$ cat src/rtl/des_round_ctrl.sv
// DES round sequencer: drives the load, round, key-rotation and output-capture
// controls of an iterative (one round per clock) DES datapath. It holds no
// datapath state of its own; it only tracks state, round count and mode.
module des_round_ctrl (
  input  logic       clk,
  input  logic       rst,
  input  logic       start_valid,
  output logic       start_ready,
  input  logic       decrypt,
  output logic       init_load,
  output logic       round_en,
  output logic [3:0] round_idx,
  output logic [1:0] key_shift,
  output logic       key_dir,
  output logic       fp_load,
  output logic       out_valid,
  input  logic       out_ready,
  output logic       busy
);

  typedef enum logic [1:0] {
    ST_IDLE   = 2'd0,
    ST_LOAD   = 2'd1,
    ST_ROUND  = 2'd2,
    ST_OUTPUT = 2'd3
  } state_t;

  localparam logic [3:0] LAST_ROUND = 4'd15;

  // Encrypt-direction rotation amounts, round 0 in the two LSBs.
  // Rounds 0..15: 1,1,2,2,2,2,2,2,1,2,2,2,2,2,2,1 (sum 28, a full turn of C/D).
  localparam logic [31:0] ENC_SHIFTS = {
    2'd1, 2'd2, 2'd2, 2'd2, 2'd2, 2'd2, 2'd2, 2'd1,
    2'd2, 2'd2, 2'd2, 2'd2, 2'd2, 2'd2, 2'd1, 2'd1
  };

  state_t     state_reg, state_next;
  logic [3:0] cnt_reg, cnt_next;
  logic       mode_reg, mode_next;

  logic [1:0] enc_tbl [16];
  logic [1:0] dec_tbl [16];

  // Decrypt walks the key schedule backwards: round 0 uses the unrotated
  // PC1 key (K16), and round r undoes the left shift of encrypt round 16-r.
  generate
    for (genvar gi = 0; gi < 16; gi++) begin : g_sched
      assign enc_tbl[gi] = ENC_SHIFTS[2*gi +: 2];
      if (gi == 0) begin : g_first
        assign dec_tbl[gi] = 2'd0;
      end else begin : g_rest
        assign dec_tbl[gi] = ENC_SHIFTS[2*(16-gi) +: 2];
      end
    end
  endgenerate

  // State, round counter and latched mode; reset discards any operation in flight.
  always_ff @(posedge clk) begin
    if (rst) begin
      state_reg <= ST_IDLE;
      cnt_reg   <= 4'd0;
      mode_reg  <= 1'b0;
    end else begin
      state_reg <= state_next;
      cnt_reg   <= cnt_next;
      mode_reg  <= mode_next;
    end
  end

  // Next-state logic and control outputs; outputs depend only on registered state.
  always_comb begin
    state_next  = state_reg;
    cnt_next    = cnt_reg;
    mode_next   = mode_reg;
    start_ready = 1'b0;
    init_load   = 1'b0;
    round_en    = 1'b0;
    round_idx   = 4'd0;
    key_shift   = 2'd0;
    key_dir     = mode_reg;
    fp_load     = 1'b0;
    out_valid   = 1'b0;
    busy        = 1'b0;

    case (state_reg)
      ST_IDLE: begin
        start_ready = 1'b1;
        if (start_valid) begin
          mode_next  = decrypt;
          state_next = ST_LOAD;
        end
      end

      ST_LOAD: begin
        busy       = 1'b1;
        init_load  = 1'b1;
        cnt_next   = 4'd0;
        state_next = ST_ROUND;
      end

      ST_ROUND: begin
        busy      = 1'b1;
        round_en  = 1'b1;
        round_idx = cnt_reg;
        key_shift = mode_reg ? dec_tbl[cnt_reg] : enc_tbl[cnt_reg];
        if (cnt_reg == LAST_ROUND) begin
          // Round 16 results are on the datapath combinationally this cycle,
          // so the final permutation is captured alongside the last round.
          fp_load    = 1'b1;
          cnt_next   = 4'd0;
          state_next = ST_OUTPUT;
        end else begin
          cnt_next = cnt_reg + 4'd1;
        end
      end

      ST_OUTPUT: begin
        busy      = 1'b1;
        out_valid = 1'b1;
        if (out_ready) begin
          state_next = ST_IDLE;
        end
      end

      default: begin
        state_next = ST_IDLE;
        cnt_next   = 4'd0;
      end
    endcase
  end

endmodule
$ cat config.mk
export PLATFORM = ihp-sg13g2
export DESIGN_NAME = des_round_ctrl
export DESIGN_NICKNAME = d
export VERILOG_FILES = /design/src/rtl/des_round_ctrl.sv
export SDC_FILE = /design/constraint.sdc
export NUM_CORES = 1
export LEC_CHECK = 0
export BUFFER_PORTS_ARGS = -buffer_cell sg13g2_buf_1
export CORE_AREA = 18 18 81 84
export CTS_CLUSTER_DIAMETER = 40
export CTS_CLUSTER_SIZE = 4
export DETAILED_ROUTE_END_ITERATION = 10
export DIE_AREA = 0 0 99 102
export PLACE_DENSITY = 0.39
export RECOVER_POWER = 25
export SYNTH_ARGS = -nofsm -noshare
export SYNTH_HDL_FRONTEND = slang
export SYNTH_SLANG_ARGS = --single-unit
$ cat constraint.sdc
create_clock -name clk -period 2 [get_ports clk]
set_clock_uncertainty 0.05 [all_clocks]
set_input_delay 0.4 -clock clk [delete_from_list [all_inputs] [get_ports clk]]
set_output_delay 0.4 -clock clk [all_outputs]
set_load 0.01 [all_outputs]
# After elaboration in Yosys (flattened, before gate mapping)
# Memory sizes are Yosys's and may differ from the RTL's.
# Index checks and enable logic that the tools add are counted.
dict set report op_classes {
  addsub 1
  order_cmp 1
  eq_ne 7
  mux 20
  bitwise_logic 1
  n_reduce_logical 5
}
# cell n
set op_table {}
lappend op_table {{$mux W2} 9}
lappend op_table {{$mux W4} 2}
lappend op_table {{$pmux W2 S4} 1}
lappend op_table {{$pmux W4 S2} 1}
lappend op_table {{$mux W1} 7}
lappend op_table {{$ne A2 B2 Y1 const B} 3}
lappend op_table {{$ge A5 B5 Y1 const B} 1}
lappend op_table {{$not A4 Y5} 1}
lappend op_table {{$add A4 B1 Y4 const B} 1}
lappend op_table {{$eq A2 B2 Y1 const B} 2}
lappend op_table {{$eq A4 B4 Y1 const B} 1}
lappend op_table {{$reduce_and A3 Y1} 1}
lappend op_table {{$reduce_or A3 Y1} 1}
lappend op_table {{$eq A2 B1 Y1 const B} 1}
lappend op_table {{$logic_not A2 Y1} 1}
lappend op_table {{$reduce_and A2 Y1} 1}
lappend op_table {{$reduce_bool A2 Y1} 1}
dict set report totals {
  register_bits 7
  mem_bits_ro 64
  in_bits 5
  output_inout_bits 13
  word_cells 40
  n_memories 2
}
# memory depth width rd rd_ports_with_merged_regs write_ports line
set memory_table {}
lappend memory_table {{(name not given)} 16 2 1 0 0 105} ;# key_shift = mode_reg ? dec_tbl[cnt_reg] : enc_tbl[cnt_reg];
lappend memory_table {{(name not given)} 16 2 1 0 0 105}

# Logic depth before layout (Yosys ltp)
# Gate-level depths: netlist of run 1.
dict set report logic_depth {
  depth_word 6
  mapped_depth 5
  mapped_depth_nobuf 4
}

# Least setup slack after synthesis of run 1
# Ideal clock, no wire load.
dict set report synth_timing {
  path_type {reg2out}
  start {reg state_reg[0]}
  end {out fp_load}
  arrival_ns 0.634
  required_ns 1.550
  slack_ns 0.916
  path_stages_with_launch 5
  n_path_buf 1
  path_cell_list {dfrbpq_1 > buf_16 > nand2b_2 > nor2_2 > and2_1}
}
dict set report synth_via {
  elab_chain_cells 2
}
# item line
set synth_rtl {}
lappend synth_rtl {{from (decl)} 37} ;# state_t state_reg, state_next;
lappend synth_rtl {{from (signal assigned)} 64} ;# state_reg <= state_next;
lappend synth_rtl {{$eq A2 B2 Y1} 85} ;# case (state_reg)
lappend synth_rtl {{$mux W1} 85}
lappend synth_rtl {{to (decl)} 15} ;# output logic fp_load,
# No other way between the ends.

# Final worst setup path of run 1
dict set report layout_timing {
  start {reg cnt_reg[0]}
  end {out key_shift[0]}
}
dict set report layout_via {
  elab_chain_cells 6
  elab_cells_between_ends 9
  classes_between {6 x mux; 1 x bitwise; 2 x memory}
}
# item line
set layout_rtl {}
lappend layout_rtl {{from (decl)} 38} ;# logic [3:0] cnt_reg, cnt_next;
lappend layout_rtl {{from (signal assigned)} 65} ;# cnt_reg <= cnt_next;
lappend layout_rtl {{$not A4 Y5 (not written as such) (*)} 105}
lappend layout_rtl {{$mem_v2 Z16 W2} --}
lappend layout_rtl {{$mux W2 (not written as such) (2 in series)} 105}
lappend layout_rtl {{$mux W2 (*)} 105}
lappend layout_rtl {{$mux W2 (*)} 85}
lappend layout_rtl {{to (decl)} 13} ;# output logic [1:0] key_shift,
# Mark *: on every way between the ends. The rest lies on a longest branch, timed or not. The select of a mux whose other input is x is not followed.

==> out/metrics.yaml, run 1 <==
rr_endpoint: "key_dir$_SDFFE_PP0P_"
finalSetupViolCount: 0
yosysWarningCount: 1
num_rows: 17
cp_slowest_cell: "and3_2"
firstDrtPassIters: 2
cts_max_level: 1
netlist_instances: 66
cts_setup_buffers: 0
drive_gt1_share_pct: 8.25
p_leak_nw: 180
area_growth_syn_to_layout_pct: 19.7
cp-startpoint: "cnt_reg[0]$_SDFFE_PP0P_"
path_clk_slew_ps: 50
largest_reg_flops: 4
timing.rr.start: "state_reg[1]$_SDFFE_PP0P_"
clock-sinks: 7
cp_cell_sequence: "buf_1 -> and3_2 -> o21ai_1 -> a21oi_1 -> buf_1"
die_w_um: 99
gp_congestion: 0.492
diodes: 0
start_kind: "flop"
vias: 509
cts_tree: "done"
status: "finished clean"
num_io_pins: 18
grt_pass1_wl_um: 3100
min_period_over_period_pct: 69.6
cts_resized: 0
crit_path_end: "key_shift[0]"
finalHoldViolations: 0
coreArea_um2: 4010
pwr_density_cell_nw_per_um2: 286
initial_core_util_pct: 23.5
routed_wl_um: 1920
drv_fanout: 0
critical_path_buf_inv_count: 2
vias_per_cell: 5.25
hold_path.class: "reg2reg"
syn_area_um2: 942
worstPathArrival_ps: 940
die_y_um: 102
hpwl_um: 1610
crit_required_ps: 1550
first_iter_violations: 16
port_buffers: 17
design_area_um2: 1130
synthDistinctLibCells: 25
nNetsFinal: 103
p_total_mw: 0.323
overflow: 0
remaining_drc_errors: 0
final_core_util_pct: 28.1
synth_top_area_cell: "dfrbpq_1"
clockBufferDepth: 2
seq_area_frac_synth_pct: 36.4
drtAntennaViolNets: 0
vdd_ir_drop_max_mv: 1.67
r2r_slack_ps: 1060
cp_max_fo: 8
cap_violations: 0
end_kind: "output port"
critPathMaxStageDelay_ps: 210
grt_max_degree: 9
track_usage_pct: 2.95
tapCellCount: 0
place_inst: 93
tightest_slew_ps: 224
clk_latency_ps: 150
wl_per_cell_um: 19.8
cp_num_cells: 5
final_cells: 97
maxSlewViolCount: 0
placed_area_um2: 1100
fmax_ghz: 0.718
grt_pass1_vias: 517
critical-path-top-delay-family: "buffers and inverters"
rsz0062_at_grt: "no"
die_area_um2: 10100
reg2regPathDepth: 4
cts_buffers: 3
ys_seq_elements: 7
criticalPathCategory: "reg2out"
maxSlewHeadroom_pct: 91.1
fin_crit_ps: 1390
syn-mean-instance-area_um2: 14.3
antenna_found_initial: 0
postCtsHoldBufs: 0
critPathMostFrequentCell: "buf_1"
synth.area.top_cells: "dfrbpq_1, a21oi_1, and2_1, buf_16, a21o_1"
root_buffer: "buf_2"
setup_tns_ps: 0
synth_top_area_share_pct: 36.4
## metal layers
metal   wire length, um  vias to the layer above  share of wire (%)  global-route usage (%)
Metal4               17                        0               0.89                       0
Metal1                -                      286                  -                       -
Metal3              928                        6                 48                    4.72
Metal5                0                        -                  0                       0
Metal2              971                      217                 51                    7.33
## worst min-delay path by stage
stage / cells past startpoint / start / endpoint
finish: 2 / state_reg[1]$_SDFFE_PP0P_ / cnt_reg[0]$_SDFFE_PP0P_
global route: 3 / decrypt / key_dir$_SDFFE_PP0P_
CTS: 2 / state_reg[1]$_SDFFE_PP0P_ / cnt_reg[0]$_SDFFE_PP0P_
detailed placement: 2 / state_reg[1]$_SDFFE_PP0P_ / cnt_reg[0]$_SDFFE_PP0P_
global placement: 2 / state_reg[1]$_SDFFE_PP0P_ / cnt_reg[0]$_SDFFE_PP0P_
floorplan: 2 / cnt_reg[1]$_SDFFE_PP0P_ / cnt_reg[1]$_SDFFE_PP0P_
## where the power goes
part	internal (mW)	switching, mW
Sequential	0.199	0.00472
Combinational	0.0230	0.0332
Clock	0.0311	0.0317
Total	0.253	0.0696
## cell usage in the layout (no fill, tap or decap), drive strengths merged
cell	n
buf	26
a21oi	7
dfrbpq	7
tiehi	7
inv	7
and2	6
nor2	5
nor3	4
o21ai	3
nor2b	3
nand3	3
a21o	3
nand3b	3
nand2b	3
a22oi	2
nand2	2
or2	2
and3	2
a221oi	1
nand4	1
## layout make-up
| cell class | count | area (um2) |
|---|---|---|
| inverter | 6 | 38.1 |
| tie | 7 | 50.8 |
| sequential | 7 | 343 |
| clock inverter | 1 | 5.44 |
| clock buffer | 3 | 27.2 |
| multi-input combinational | 50 | 495 |
| fill | 298 | 2880 |
| timing repair buffer | 23 | 167 |
## tightest hold or removal path: stages (launching register included)
cell,delay (ps)
dfrbpq_1,230
nand3_1,50
a21oi_1,50
## cell usage after synthesis (all sizes together)
| cell type | number |
|---|---|
| a21oi | 7 |
| dfrbpq | 7 |
| and2 | 6 |
| inv | 6 |
| nor2 | 5 |
| nor3 | 4 |
| a21o | 3 |
| nand2b | 3 |
| nand3 | 3 |
| nand3b | 3 |
| nor2b | 3 |
| o21ai | 3 |
| a22oi | 2 |
| and3 | 2 |
| buf | 2 |
| nand2 | 2 |
| or2 | 2 |
| a221oi | 1 |
| nand4 | 1 |
| tiehi | 1 |
## through the flow
stage | setup slack (ps) | hold slack [ps]
after detailed placement | 768 | 310
after global placement | 783 | 307
after floorplan | 916 | 284
after global routing | 476 | 370
final | 608 | 321
after CTS | 589 | 326
## kinds of logic (layout without fill, tap and decap cells)
kind of cell           after synthesis  after routing  share of synthesized area [%]
AOI/OAI and AO/OA                   16             16                           17.5
buffers and inverters                8             33                           9.83
DFF                                  7              7                           36.4
other                                1              7                          0.771
and+or+nand+nor                     34             34                           35.5
(Power assumes the default switching activity.)
==> run 2: changes to the inputs <==
==> constraint.sdc (replaced) <==
create_clock -name clk -period 1.4 [get_ports clk]
set_clock_uncertainty 0.05 [all_clocks]
set_input_delay 0.28 -clock clk [delete_from_list [all_inputs] [get_ports clk]]
set_output_delay 0.28 -clock clk [all_outputs]
set_load 0.01 [all_outputs]
==> run 2 against run 1 <==
  * Combinational power up 45%
  * Core utilization unchanged
  * Register-to-register slack worse by 590 ps
  * Sequential power up 43%
  * Global-route usage up 0.38 points
  * Via count down 3.5%
  * Sequential share of layout area unchanged
  * Critical path depth down 1
  * Design area unchanged
  * Wire length up 10%
  * Largest cell class unchanged
==> out/metrics.yaml, run 2 (synthesis gave the netlist of run 1 again) <==
status: "finished clean"
gp_congestion: 0.474  # -3.7%
track_usage_pct: 3.33  # +0.38 points
seq_power_share_pct: 61.7  # -1.4 points
rsz0062_at_grt: "no"
num_rows: 17  # unchanged
min_period_over_period_pct: 85.8
cp_max_fo: 7  # -1
final_cells: 97  # unchanged
largest_reg_flops: 4  # unchanged
drive_gt1_share_pct: 8.25  # unchanged
finalHoldViolations: 0  # unchanged
maxSlewHeadroom_pct: 90.7  # -0.34 points
vias_per_cell: 5.06  # -3.5%
drtAntennaViolNets: 0  # unchanged
port_buffers: 17  # unchanged
root_buffer: "buf_2"
start_kind: "flop"
pwr_density_cell_nw_per_um2: 418  # +46%
die_area_um2: 10100  # unchanged
diodes: 0  # unchanged
cts_buffers: 3  # unchanged
hpwl_um: 1740  # +8.3%
hold_path.class: "in2reg"
routed_wl_um: 2110  # +10%
p_leak_nw: 180  # -0.22%
nNetsFinal: 103  # unchanged
internal_power_mw: 0.361  # +43%
tapCellCount: 0  # unchanged
tightest_slew_ps: 233  # +8.46 ps
crit_required_ps: 1070  # -480 ps
fin_crit_ps: 1200
die_y_um: 102  # unchanged
end_kind: "output port"
die_w_um: 99  # unchanged
fmax_ghz: 0.832
setup_tns_ps: 0  # unchanged
clk_latency_ps: 160  # about the same
wl_per_cell_um: 21.7  # +10%
num_io_pins: 18  # unchanged
cts_tree: "done"
grt_pass1_wl_um: 3480  # +12%
pwr-share-comb_pct: 17.3  # about the same
worstPathArrival_ps: 870  # -70 ps
initial_core_util_pct: 23.5  # unchanged
coreArea_um2: 4010  # unchanged
finalSetupViolCount: 0  # unchanged
firstDrtPassIters: 4  # +2
switchingPower_mw: 0.110  # +57%
cts_max_level: 1  # unchanged
final_common_cell: "buf_1"
vias: 491  # -3.5%
clock-sinks: 7  # unchanged
final_cell_mix: "buf_1, a21oi_1, dfrbpq_1, tiehi"
vdd_ir_drop_max_mv: 1.82  # +8.9%
p_sw_share_pct: 23.3  # +1.7 points
overflow: 0  # unchanged
maxSlewViolCount: 0  # unchanged
nFillCells: 296  # -0.67%
cts_resized: 0  # unchanged
antenna_found_initial: 0  # unchanged
cts_setup_buffers: 0  # unchanged
path_clk_slew_ps: 50  # about the same
clock_power_share_pct: 21.0  # +1.5 points
grt_pass1_vias: 523  # +1.2%
drv_fanout: 0  # unchanged
cap_violations: 0  # unchanged
remaining_drc_errors: 0  # unchanged
place_inst: 93  # unchanged
criticalPathCategory: "reg2out"
area_growth_syn_to_layout_pct: 19.7  # unchanged
grt_max_degree: 9  # unchanged
final_core_util_pct: 28.1  # unchanged
first_iter_violations: 40  # +24
clockBufferDepth: 2  # unchanged
postCtsHoldBufs: 0  # unchanged
-- run 2: path summary, 6_finish.rpt --
kind / depth (start not counted) / slack [ps] / end / startpoint
setup / recovery: 4 / 200 / key_shift[0] / cnt_reg[2]$_SDFFE_PP0P_
hold / removal: 3 / 240 / key_dir$_SDFFE_PP0P_ / decrypt
setup reg to reg: 4 / 470 / key_dir$_SDFFE_PP0P_ / state_reg[1]$_SDFFE_PP0P_
hold reg to reg: 2 / 310 / cnt_reg[3]$_SDFFE_PP0P_ / state_reg[1]$_SDFFE_PP0P_
-- run 2: metal layers --
layer / GRT usage, % / wire [um] / part of all wire, %
Metal4: 0 / 7 / 0.33
Metal2: 8.84 / 1170 / 55
Metal3: 4.87 / 936 / 44
Metal5: 0 / 0 / 0
-- run 2: cell type report --
| class | instances | area, um2 | area share, % |
|---|---|---|---|
| inverters | 6 | 38.1 | 3.38 |
| repair buffers | 23 | 167 | 14.8 |
| flip-flops and latches | 7 | 343 | 30.4 |
| clock inverters | 1 | 5.44 | 0.483 |
| tie cells | 7 | 50.8 | 4.51 |
| clock buffers | 3 | 27.2 | 2.42 |
| multi-input cells | 50 | 495 | 44.0 |
-- run 2: power by group through the flow --
stage                     sequential (mW)  clock [mW]  combinational (mW)
after floorplan                     0.296           0              0.0632
after global placement              0.295           0              0.0840
after global routing                0.292       0.116              0.0947
final                               0.291      0.0988              0.0813
after CTS                           0.291       0.102              0.0854
after detailed placement            0.295           0              0.0853
-- run 2: stage by stage --
| stage | worst slack, ps | hold WS [ps] | total power [mW] | instance area, um2 |
|---|---|---|---|---|
| global placement | 380 | 299 | 0.379 | 1100 |
| CTS | 180 | 239 | 0.478 | 1130 |
| floorplan | 436 | 283 | 0.359 | 985 |
| finish | 199 | 240 | 0.471 | 1130 |
| detailed placement | 368 | 301 | 0.381 | 1100 |
| global route | 62.7 | 234 | 0.502 | 1130 |
-- run 2: critical path, cell delays in order (launching register included) --
cell,delay (ps)
dfrbpq_1,240
and3_2,200
o21ai_1,90
a21oi_1,80
buf_1,100
